--- src/rtl/bnn_pkg.sv ---
// rtl/bnn_pkg.sv - shared constants, FSM state type and saturating add for the BNN partial-sum back-end
package bnn_pkg;

    localparam int CH_DEF     = 8;
    localparam int PSUM_W_DEF = 7;
    localparam int BIAS_W_DEF = 8;
    localparam int ACC_W_DEF  = 11;
    localparam int DEPTH_DEF  = 8;
    localparam int OUT_CH_DEF = 4;
    localparam int POOL_N_DEF = 4;

    typedef enum logic {
        FILL  = 1'b0,
        DRAIN = 1'b1
    } state_t;

    // Adds two sign-extended operands and clamps the result to a signed w-bit range.
    function automatic logic signed [31:0] sat_add(input logic signed [31:0] a,
                                                   input logic signed [31:0] b,
                                                   input int w);
        logic signed [32:0] s;
        logic signed [32:0] hi;
        logic signed [32:0] lo;
        s  = 33'(a) + 33'(b);
        hi = (33'sd1 <<< (w - 1)) - 33'sd1;
        lo = -hi - 33'sd1;
        if (s > hi)
            return 32'(hi);
        else if (s < lo)
            return 32'(lo);
        else
            return 32'(s);
    endfunction

endpackage

--- src/rtl/bnn_sat_acc.sv ---
// rtl/bnn_sat_acc.sv - one output channel: bias register, saturating accumulator and sign bit
module bnn_sat_acc
    import bnn_pkg::*;
#(
    parameter int PSUM_W = PSUM_W_DEF,
    parameter int BIAS_W = BIAS_W_DEF,
    parameter int ACC_W  = ACC_W_DEF
) (
    input  logic              clk,
    input  logic              rst,
    input  logic              bias_wr,
    input  logic [BIAS_W-1:0] bias_in,
    input  logic              acc_clr,
    input  logic              psum_valid,
    input  logic [PSUM_W-1:0] psum_in,
    output logic              bin
);

    logic signed [BIAS_W-1:0] bias;
    logic signed [ACC_W-1:0]  acc;

    always_ff @(posedge clk) begin
        if (rst)
            bias <= '0;
        else if (bias_wr)
            bias <= $signed(bias_in);
    end

    // A load from bias cannot overflow because ACC_W exceeds both operand widths.
    always_ff @(posedge clk) begin
        if (rst)
            acc <= '0;
        else if (acc_clr && psum_valid)
            acc <= ACC_W'(bias) + ACC_W'($signed(psum_in));
        else if (acc_clr)
            acc <= ACC_W'(bias);
        else if (psum_valid)
            acc <= ACC_W'(sat_add(32'(acc), 32'($signed(psum_in)), ACC_W));
    end

    assign bin = ~acc[ACC_W-1];

endmodule

--- src/rtl/bnn_psum_binarizer.sv ---
// rtl/bnn_psum_binarizer.sv - per-channel accumulate, sign binarise, OR-pool, row buffer and transposed drain
module bnn_psum_binarizer
    import bnn_pkg::*;
#(
    parameter int CH     = CH_DEF,
    parameter int PSUM_W = PSUM_W_DEF,
    parameter int BIAS_W = BIAS_W_DEF,
    parameter int ACC_W  = ACC_W_DEF,
    parameter int DEPTH  = DEPTH_DEF,
    parameter int OUT_CH = OUT_CH_DEF,
    parameter int POOL_N = POOL_N_DEF
) (
    input  logic                    clk,
    input  logic                    rst,
    input  logic                    bias_wr,
    input  logic [CH*BIAS_W-1:0]    bias_in,
    input  logic                    acc_clr,
    input  logic                    psum_valid,
    input  logic [CH*PSUM_W-1:0]    psum_in,
    input  logic                    bin_wr,
    input  logic                    pool_en,
    output logic                    out_valid,
    input  logic                    out_ready,
    output logic [OUT_CH*DEPTH-1:0] out_data,
    output logic                    busy,
    output logic                    err_overflow
);

    localparam int NBEAT  = CH / OUT_CH;
    localparam int BEAT_W = (NBEAT > 1) ? $clog2(NBEAT) : 1;
    localparam int RC_W   = (DEPTH > 1) ? $clog2(DEPTH) : 1;
    localparam int PC_W   = $clog2(POOL_N);

    state_t                  state, state_nxt;
    logic [CH-1:0]           bin;
    logic [CH-1:0]           pool_reg;
    logic [PC_W-1:0]         pool_cnt;
    logic [CH-1:0]           rows     [DEPTH];
    logic [CH-1:0]           rows_nxt [DEPTH];
    logic [RC_W-1:0]         row_cnt;
    logic [BEAT_W-1:0]       beat;
    logic [BEAT_W:0]         sel_beat;
    logic [OUT_CH*DEPTH-1:0] beat_data;
    logic                    wr_ok, pool_last, push, fill_done, hs, last_beat;
    logic [CH-1:0]           push_row;

    for (genvar c = 0; c < CH; c++) begin : g_ch
        bnn_sat_acc #(
            .PSUM_W(PSUM_W),
            .BIAS_W(BIAS_W),
            .ACC_W (ACC_W)
        ) u_acc (
            .clk       (clk),
            .rst       (rst),
            .bias_wr   (bias_wr),
            .bias_in   (bias_in[c*BIAS_W +: BIAS_W]),
            .acc_clr   (acc_clr),
            .psum_valid(psum_valid),
            .psum_in   (psum_in[c*PSUM_W +: PSUM_W]),
            .bin       (bin[c])
        );
    end

    assign wr_ok     = bin_wr && (state == FILL);
    assign pool_last = (pool_cnt == PC_W'(POOL_N - 1));
    assign push      = wr_ok && (!pool_en || pool_last);
    assign push_row  = pool_en ? (pool_reg | bin) : bin;
    assign fill_done = push && (row_cnt == RC_W'(DEPTH - 1));
    assign hs        = (state == DRAIN) && out_ready;
    assign last_beat = (beat == BEAT_W'(NBEAT - 1));

    always_ff @(posedge clk) begin
        if (rst) begin
            pool_reg <= '0;
            pool_cnt <= '0;
        end else if (wr_ok) begin
            if (pool_en && !pool_last) begin
                pool_reg <= (pool_cnt == '0) ? bin : (pool_reg | bin);
                pool_cnt <= pool_cnt + 1'b1;
            end else begin
                pool_reg <= '0;
                pool_cnt <= '0;
            end
        end
    end

    always_comb begin
        rows_nxt = rows;
        if (push)
            rows_nxt[row_cnt] = push_row;
    end

    // While draining no push can happen, so rows_nxt equals rows and serves both cases.
    always_comb begin
        sel_beat  = (state == FILL) ? '0 : ({1'b0, beat} + 1'b1);
        beat_data = '0;
        for (int ch = 0; ch < CH; ch++)
            for (int r = 0; r < DEPTH; r++)
                if (ch / OUT_CH == int'(sel_beat))
                    beat_data[(ch % OUT_CH) * DEPTH + r] = rows_nxt[r][ch];
    end

    always_ff @(posedge clk) begin
        if (rst) begin
            for (int r = 0; r < DEPTH; r++)
                rows[r] <= '0;
            row_cnt      <= '0;
            beat         <= '0;
            out_data     <= '0;
            err_overflow <= 1'b0;
        end else begin
            rows <= rows_nxt;
            if (fill_done)
                row_cnt <= '0;
            else if (push)
                row_cnt <= row_cnt + 1'b1;
            if (fill_done)
                beat <= '0;
            else if (hs && !last_beat)
                beat <= beat + 1'b1;
            if (fill_done || (hs && !last_beat))
                out_data <= beat_data;
            if (bin_wr && (state == DRAIN))
                err_overflow <= 1'b1;
        end
    end

    always_ff @(posedge clk) begin
        if (rst)
            state <= FILL;
        else
            state <= state_nxt;
    end

    always_comb begin
        state_nxt = state;
        case (state)
            FILL:    if (fill_done) state_nxt = DRAIN;
            DRAIN:   if (hs && last_beat) state_nxt = FILL;
            default: state_nxt = FILL;
        endcase
    end

    always_comb begin
        busy      = 1'b0;
        out_valid = 1'b0;
        if (state == DRAIN) begin
            busy      = 1'b1;
            out_valid = 1'b1;
        end
    end

endmodule

--- config.mk ---
export PLATFORM = asap7
export DESIGN_NAME = bnn_psum_binarizer
export DESIGN_NICKNAME = d
export VERILOG_FILES = /design/src/rtl/bnn_pkg.sv /design/src/rtl/bnn_sat_acc.sv /design/src/rtl/bnn_psum_binarizer.sv
export SDC_FILE = /design/constraint.sdc
export NUM_CORES = 1
export LEC_CHECK = 0
export BUFFER_PORTS_ARGS = -buffer_cell BUFx2_ASAP7_75t_R
export CORE_MARGIN = 1
export CORE_UTILIZATION = 45
export CORNER = BC
export DETAILED_ROUTE_END_ITERATION = 8
export MAX_ROUTING_LAYER = M5
export PLACE_DENSITY = 0.65
export SLEW_MARGIN = 20
export SYNTH_ARGS = -nofsm -noshare
export SYNTH_HDL_FRONTEND = slang
export SYNTH_HIERARCHICAL = 1
export SYNTH_MINIMUM_KEEP_SIZE = 0
export SYNTH_SLANG_ARGS = --single-unit
export TNS_END_PERCENT = 100
--- constraint.sdc ---
# times in ps, capacitances in fF
create_clock -name clk -period 496 [get_ports clk]
set_input_delay 74.4 -clock clk [delete_from_list [all_inputs] [get_ports clk]]
set_output_delay 74.4 -clock clk [all_outputs]
set_load 2 [all_outputs]
## After elaboration in Yosys (flattened, before gate mapping)

Index checks and enable logic that the tools add are counted.

| storage, ports and cells | value |
|---|---|
| register bits after elaboration | 264 |
| output and inout bits | 35 |
| word-level logic and storage cells | 219 |

| operators by class | value |
|---|---|
| $add $sub $neg | 20 |
| magnitude comparators | 18 |
| eq/ne operators | 3 |
| muxes and demuxes | 117 |
| bitwise operators | 11 |
| reduce and logical (&&, ||, !) cells | 19 |

Operators with widths:

| cell | count |
|---|---|
| 11-bit two-way mux | 40 |
| 11-bit by 7-bit adder with 12-bit output | 8 |
| 12-bit by 11-bit > comparator with 1-bit output (second input constant) | 8 |
| 12-bit by 11-bit < comparator with 1-bit output (second input constant) | 8 |
| 8-bit by 7-bit adder with 9-bit output | 8 |
| 1-bit two-way mux | 67 |
| 64-bit bitwise mux | 1 |
| 64-bit two-way mux | 1 |
| 8-bit two-way mux | 4 |
| 8-bit demux with 3-bit select | 1 |
| 1-bit logical AND | 10 |
| 1-bit inverter | 9 |
| 8-bit OR | 1 |
| 4-bit greater-or-equal comparator (second input constant) | 1 |
| 2-bit zero test | 2 |
| 4-bit by 1-bit < comparator with 1-bit output (second input constant) | 1 |
| 2-bit two-way mux | 2 |
| 3-bit inverter with 4-bit output | 1 |
| 3-bit by 1-bit adder with 3-bit output (second input constant) | 1 |
| 3-bit == test (second input constant) | 1 |
| 1-bit zero test | 3 |
| 3-bit nonzero test | 1 |
| 1-bit by 1-bit adder with 2-bit output (second input constant) | 1 |
| 2-bit by 1-bit adder with 2-bit output (second input constant) | 1 |
| 6 further kinds | 7 |

## Logic depth before layout (Yosys ltp)

Gate-level depths: netlist (run 1).

| logic depth | value |
|---|---|
| word-level depth | 9 |
| depth in mapped cells | 19 |

## Modules after synthesis

Netlist (run 1), hierarchy kept.

Modules (own cells, without submodules):

| module | times used | cells each | area an instance (um2) |
|---|---|---|---|
| bnn_sat_acc (g_ch[0].u_acc ...) | 7 | 219 | 25.602 |
| bnn_psum_binarizer | 1 | 561 | 71.938 |
| bnn_sat_acc (g_ch[7].u_acc) | 1 | 212 | 26.025 |

## Worst setup path before layout (run 1)

No wires, ideal clock.

| path | value |
|---|---|
| path kind | input to register |
| start point | in psum_in[15] |
| end point | reg g_ch[2].u_acc.acc[9] |
| setup time | 6.6 ps |
| arrival | 425.9 ps |
| path slack | 63.5 ps |
| stages on the path | 18 |
| buffers on the path | 1 |
| path through | INVx1 FAx1 INVx1 MAJx2 AO221x1 AND2x4 OR4x1 AO21x1 OA21x2 FAx1 BUFx3 NOR2x2 OR2x2 OR3x1 INVx1 OA21x2 OR3x1 AND3x1 |

| on the way | value |
|---|---|
| cells in the longest elaborated chain, start to end | 7 |

Ends and longest elaborated chain:

| item | RTL line | RTL |
|---|---|---|
| from (decl) | bnn_psum_binarizer.sv:19 | `input logic [CH*PSUM_W-1:0] psum_in,` |
| 11-bit by 7-bit adder with 12-bit output | bnn_pkg.sv:24 | `s = 33'(a) + 33'(b);` |
| 12-bit by 11-bit < comparator with 1-bit output | bnn_pkg.sv:29 | `else if (s < lo)` |
| 11-bit two-way mux | bnn_pkg.sv:29 |  |
| 11-bit two-way mux | bnn_pkg.sv:27 | `if (s > hi)` |
| 11-bit two-way mux | bnn_sat_acc.sv:37 | `else if (psum_valid)` |
| 11-bit two-way mux | bnn_sat_acc.sv:35 | `else if (acc_clr)` |
| 11-bit two-way mux (*) | bnn_sat_acc.sv:33 | `else if (acc_clr && psum_valid)` |
| to (signal assigned) | bnn_sat_acc.sv:34 | `acc <= ACC_W'(bias) + ACC_W'($signed(psum_in));` |
| to (signal assigned) | bnn_sat_acc.sv:36 | `acc <= ACC_W'(bias);` |
| to (signal assigned) | bnn_sat_acc.sv:38 | `acc <= ACC_W'(sat_add(32'(acc), 32'($signed(psum_in)), ACC_W));` |
| to (decl) | bnn_sat_acc.sv:20 | `logic signed [ACC_W-1:0] acc;` |

Mark *: on every way between the ends. The rest lies on a longest branch, timed or not. The select of a mux whose other input is x is not followed.
A chain may end at the register's enable or synchronous reset.

## Worst setup path in the final report (run 1)

| path | value |
|---|---|
| start point | reg g_ch[1].u_acc.acc[0] |
| end point | reg g_ch[1].u_acc.acc[9] |

| on the way | value |
|---|---|
| cells in the longest elaborated chain, start to end | 7 |

Ends and longest elaborated chain:

| item | RTL line |
|---|---|
| from (decl) | bnn_sat_acc.sv:20 |
| from (signal assigned) | bnn_sat_acc.sv:34 |
| from (signal assigned) | bnn_sat_acc.sv:36 |
| from (signal assigned) | bnn_sat_acc.sv:38 |
| 11-bit by 7-bit adder with 12-bit output (*) | bnn_pkg.sv:24 |
| 12-bit by 11-bit < comparator with 1-bit output | bnn_pkg.sv:29 |
| 11-bit two-way mux | bnn_pkg.sv:29 |
| 11-bit two-way mux (*) | bnn_pkg.sv:27 |
| 11-bit two-way mux (*) | bnn_sat_acc.sv:37 |
| 11-bit two-way mux (*) | bnn_sat_acc.sv:35 |
| 11-bit two-way mux (*) | bnn_sat_acc.sv:33 |

Marked as above.

==> results.json, run 1 <==
{
  "reg_top3": "g_ch.u_acc/acc: 88 flops, g_ch.u_acc/bias: 64 flops, rows: 60 flops",
  "die_x_um": 26.8,
  "worst_setup_path_end_kind": "flop",
  "start_util": 0.455,
  "regMostFlops": "g_ch.u_acc/acc",
  "post-cts-setup-buffers": 0,
  "finalWirelength_um": 5610,
  "grt_max_degree": 88,
  "ios": 163,
  "route.detailed.drc": 0,
  "clock_skew_ps": 7.18,
  "numCtsBuffers": 17,
  "grt_setup_unrepaired": "false",
  "rows": 91,
  "cts_tree": "built",
  "grt_pass1_vias": 18200,
  "fmax_mhz": 2350,
  "crit_arrival_ps": 489,
  "gp_congestion": 0.611,
  "first_iter_violations": 535,
  "finalMaxSlewViolations": 0,
  "dr_wl_m4_um": 403,
  "synth_flop_cell": "DFFHQNx1",
  "fin_crit_sh": 0.859,
  "start_kind": "flop",
  "setup_tns_ps": 0,
  "vias_per_cell": 7.62,
  "cts-root-buf": "BUFx8",
  "yosys_warnings": 40,
  "synth_area_leaders": "DFFHQNx1, NAND2x1, OA211x2",
  "dieArea_um2": 719,
  "wl_per_cell_um": 2.20,
  "ys_seq_area_frac": 0.274,
  "cts_hold_buf": 0,
  "cp_max_fo": 8,
  "m3_length_um": 2700,
  "m2_length_um": 2360,
  "nets": 2552,
  "r2r_setup_slack_ps": 70,
  "min-delay-start": "bias_in[56]",
  "synth_area_um2": 277,
  "crit_path_start": "g_ch[1].u_acc/acc[0]",
  "crit_end": "g_ch[1].u_acc/acc[9]",
  "vias": 19500,
  "final_cell_mix": "INVx1, DFFHQNx1, NAND2x1",
  "synth_top_area_cell": "DFFHQNx1",
  "setup_viol": 0,
  "post_cts_resized": 0,
  "crit_type": "flop to flop",
  "syn_area_per_cell_um2": 0.120,
  "port_buffers": 162,
  "p_leak_uw": 0.193,
  "fillers": 3115,
  "clock_latency_ps": 68,
  "multi_input_area_um2": 173,
  "drtAntennaViolNets": 0,
  "ir_worst_vdd_mv": 3.25,
  "synth_top_area_frac": 0.274,
  "async_flop_share": 0,
  "worst_hold_path_type": "input pin to flop",
  "pwr_density_cell_nw_per_um2": 8460,
  "outcome": "finished clean",
  "drive_above_1_share": 0.344,
  "layout_commonest_cell": "INVx1",
  "htreeDepth": 1,
  "fin_hold_ws_ps": 26.7,
  "design.core.area_um2": 609,
  "hpwl_um": 4040,
  "grt_overflow_total": 0,
  "yosysUniqueCellTypes": 40,
  "cts_sinks": 260,
  "slew_headroom": 0.410,
  "regArea_um2": 75.8,
  "syn_to_final_growth_pct": 5.44,
  "r2r_start": "g_ch[1].u_acc/acc[0]",
  "fp.dieH_um": 26.8,
  "r2r-end": "g_ch[1].u_acc/acc[9]",
  "cap_violations": 0,
  "tightest_slew_ps": 189,
  "syn_inst": 2306,
  "reg2reg_depth": 18,
  "period_needed_ps": 426,
  "firstDrtPassIters": 4,
  "path_clk_slew_ps": 14,
  "grt_pass1_wl_um": 8960,
  "grt_usage": 0.119,
  "synth-seq-cells": 260,
  "required_ps": 559,
  "antenna_cells": 0,
  "clockBufferDepth": 3,
  "largest_reg_flops": 88,
  "hold_viol": 0,
  "syn_nets": 2499
}
stage by stage:
step,power [µW],area (µm²),util,setup slack [ps],instances
final,2470,292,0.480,69.8,2552
after global routing,2540,292,0.480,54.4,2552
after CTS,2480,292,0.480,73.3,2552
after detailed placement,1750,284,0.466,26.2,2522
after global placement,1750,284,0.466,28.5,2522
after floorplan,1670,277,-,63.5,2306
metal layers:
metal,global-route usage,up-vias,share of wire
M4,0.0158,122,0.072
M2,0.225,10800,0.42
M1,-,7632,-
M7,-,-,0
M6,-,0,0
M5,0.0174,0,0.024
M3,0.185,900,0.48
how the worst min path moves through the flow:
stage / to / slack [ps] / cells past startpoint
2_1_floorplan: rows[33] / 42 / 2
3_3_place_gp: rows[33] / 43 / 2
3_5_place_dp: rows[35] / 43 / 2
4_1_cts: g_ch[3].u_acc/bias[0] / 22 / 4
5_1_grt: g_ch[7].u_acc/bias[0] / 22 / 2
6_report: g_ch[7].u_acc/bias[0] / 27 / 2
cells in the mapped netlist, types with 3 or more instances:
cell      count
OA21x2      154
OA211x2     147
OR5x1         6
AND2x2       46
AO22x2        7
INVx1       316
BUFx3        42
AND4x1       14
OR3x1       135
NOR2x1      125
NAND2x1     238
AO32x1       14
AOI21x1      93
AO22x1       18
NAND2x2       8
INVx4         9
NOR2x2        7
AO21x1      107
BUFx4f        3
AOI22x1       6
AO221x1      35
OAI21x1      10
AOI211x1     11
MAJx2        84
OAI22x1       4
XOR2x2       11
BUFx6f       13
AND2x4        7
OR2x2        24
INVx2         4
FAx1         65
BUFx2        97
OR4x1         9
XNOR2x1      21
DFFHQNx1    260
XNOR2x2      87
AND3x1       66
cell families (layout without fill, tap and decap cells):
group,Yosys count,in the layout,synth area share
simple gates,686,686,0.223
buf+inv,485,549,0.101
xor+xnor,119,119,0.0700
compound gates,607,607,0.245
fa+ha+maj,149,149,0.0876
flops,260,260,0.274
critical path: stages (launching register included):
cell	delay [ps]
DFFHQNx1	46
INVx1	12
NAND2x1	9
FAx1	25
INVx1	12
MAJx2	23
AO221x1	23
AND2x4	18
OR4x1	26
AO21x1	15
OA21x2	14
FAx1	82
NOR2x2	23
OR2x2	26
OR3x1	14
INVx1	5
OA21x2	16
OR3x1	20
AND3x1	11
area by class of cell:
class                      count  area share
multi-input combinational   1561       0.594
sequential                   260       0.259
inverter                     330      0.0510
timing repair buffer         189      0.0499
clock buffer                  24      0.0240
tap                          182      0.0182
clock inverter                 6     0.00394
power breakdown:
part	leakage (µW)	switching, µW	internal (µW)	total, µW
registers	0.0422	73.5	855	928
clock network	0.00763	326	415	740
logic	0.143	385	419	804
total	0.193	784	1690	2470
No activity file was read; power rests on OpenSTA's default activity.
==> inputs of run 2 (changes only) <==
--- a/config.mk
+++ b/config.mk
@@ -11,7 +11,7 @@
 export CORNER = BC
 export DETAILED_ROUTE_END_ITERATION = 8
 export MAX_ROUTING_LAYER = M5
-export PLACE_DENSITY = 0.65
+export PLACE_DENSITY_LB_ADDON = 0.12
 export SLEW_MARGIN = 20
 export SYNTH_ARGS = -nofsm -noshare
 export SYNTH_HDL_FRONTEND = slang
==> results.json, run 2 (synthesis results as in run 1) <==
{
  "setup_tns_ps": 0,
  "top_layer": "M5",
  "rows": 91,
  "drive_above_1_share": 0.345,
  "grt_pass1_vias": 18000,
  "route.detailed.drc": 0,
  "finalWirelength_um": 5720,
  "cts_tree": "built",
  "syn_to_final_growth_pct": 5.26,
  "regMostFlops": "g_ch.u_acc/acc",
  "ir_worst_vdd_mv": 3.34,
  "period_needed_ps": 417,
  "clockBufferDepth": 3,
  "cp_max_fo": 8,
  "p_clk_frac": 0.288,
  "design.core.area_um2": 609,
  "wl_per_cell_um": 2.24,
  "ios": 163,
  "cts_sinks": 260,
  "place_area_um2": 284,
  "port_buffers": 162,
  "outcome": "finished clean",
  "start_util": 0.455,
  "setup_viol": 0,
  "path_buf_inv": 3,
  "cap_violations": 0,
  "crit_arrival_ps": 481,
  "crit_path_start": "g_ch[1].u_acc/acc[0]",
  "fp.dieH_um": 26.8,
  "cts-root-buf": "BUFx8",
  "cts_hold_buf": 0,
  "fin_crit_sh": 0.841,
  "p_sw_frac": 0.318,
  "min-delay-start": "bias_in[56]",
  "die_x_um": 26.8,
  "grt_max_degree": 76,
  "post_cts_resized": 0,
  "grt_usage": 0.121,
  "largest_reg_flops": 88,
  "clock_latency_ps": 68,
  "final_util": 0.479,
  "power_frac_comb": 0.331,
  "final_cell_mix": "INVx1, DFFHQNx1, NAND2x1",
  "hold_viol": 0,
  "fin_hold_ws_ps": 25.0,
  "nets": 2557,
  "reg_top3": "g_ch.u_acc/acc: 88 flops, g_ch.u_acc/bias: 64 flops, rows: 60 flops",
  "fin_ws_ps": 78.7,
  "finalMaxSlewViolations": 0,
  "post-cts-setup-buffers": 0,
  "hpwl_um": 4150,
  "drtAntennaViolNets": 0,
  "vias_per_cell": 7.66,
  "fillers": 3149,
  "m3_length_um": 2760,
  "dr_wl_m4_um": 370,
  "fmax_mhz": 2400,
  "critPathMostFrequentCell": "INVx1",
  "worst_path_largest_cell_delay_ps": 77,
  "power.internal_uw": 1660,
  "tightest_slew_ps": 179,
  "htreeDepth": 1,
  "antenna_cells": 0,
  "m2_length_um": 2440,
  "layout_commonest_cell": "INVx1",
  "r2r_start": "g_ch[1].u_acc/acc[0]",
  "path_clk_slew_ps": 16,
  "worst_hold_path_type": "input pin to flop",
  "slew_headroom": 0.440,
  "cp_cell_sequence": "INVx1 > NAND2x1 > FAx1 > INVx1 > MAJx2 > AO221x1 > AND2x4 > OR4x1 > AO21x1 > OA21x2 > FAx1 > NOR2x2 > OR2x2 > OR3x1 > INVx1 > OA21x2 > OR3x1 > AND3x1",
  "power.net_switching_uw": 773,
  "pwr_density_cell_nw_per_um2": 8340,
  "required_ps": 560,
  "cp_slowest_cell": "FAx1",
  "r2r_setup_slack_ps": 79,
  "vias": 19600,
  "grt_overflow_total": 0,
  "grt_pass1_wl_um": 9110,
  "pre_cts_slack_ps": 35.2,
  "worst_setup_path_end_kind": "flop",
  "start_kind": "flop",
  "numCtsBuffers": 17,
  "design_area_um2": 292,
  "dieArea_um2": 719,
  "critical-path-top-delay-family": "simple AND/OR/NAND/NOR gates",
  "firstDrtPassIters": 4,
  "gp_congestion": 0.616,
  "grt_setup_unrepaired": "false",
  "first_iter_violations": 505,
  "p_seq_frac": 0.381,
  "clock_skew_ps": 6.46,
  "crit_type": "flop to flop",
  "p_leak_uw": 0.193
}
run 2: cell types whose count changed in the layout (fill, tap and decap cells not counted), sizes merged:
| cell | previous run | this run |
|---|---|---|
| CKINVDC | 2 | 1 |
| BUF | 213 | 218 |
| INV | 334 | 333 |
run 2: metrics by stage:
| stage | total power [µW] | cells |
|---|---|---|
| floorplan | 1670 | 2306 |
| global placement | 1750 | 2527 |
| detailed placement | 1760 | 2527 |
| CTS | 2440 | 2555 |
| global route | 2500 | 2555 |
| finish | 2430 | 2555 |
run 2: cell type report:
cell class / count / area, µm² / area share
clock buffer: 24 / 6.66 / 0.0228
clock inverter: 4 / 0.700 / 0.00240
inverter: 330 / 14.9 / 0.0511
multi-input combinational: 1561 / 173 / 0.595
sequential: 260 / 75.8 / 0.260
tap: 182 / 5.31 / 0.0182
timing repair buffer: 194 / 14.9 / 0.0511
run 2: power groups by stage:
stage               logic, µW  registers (µW)  clock network [µW]
global route              840             932                 732
floorplan                 738             930                   0
CTS                       806             929                 709
global placement          800             952                   0
detailed placement        804             953                   0
finish                    805             928                 700
run 2: final timing paths:
path,to,cells after the start
worst max-delay path,g_ch[1].u_acc/acc[9],18
worst min register to register,rows[35],2
worst max register to register,g_ch[1].u_acc/acc[9],18
worst min-delay path,g_ch[7].u_acc/bias[0],2
run 2: layer usage:
layer | global-route usage | vias up
M7 | - | -
M1 | - | 7645
M5 | 0.0167 | 0
M3 | 0.188 | 834
M6 | - | 0
M2 | 0.232 | 11000
M4 | 0.0161 | 112
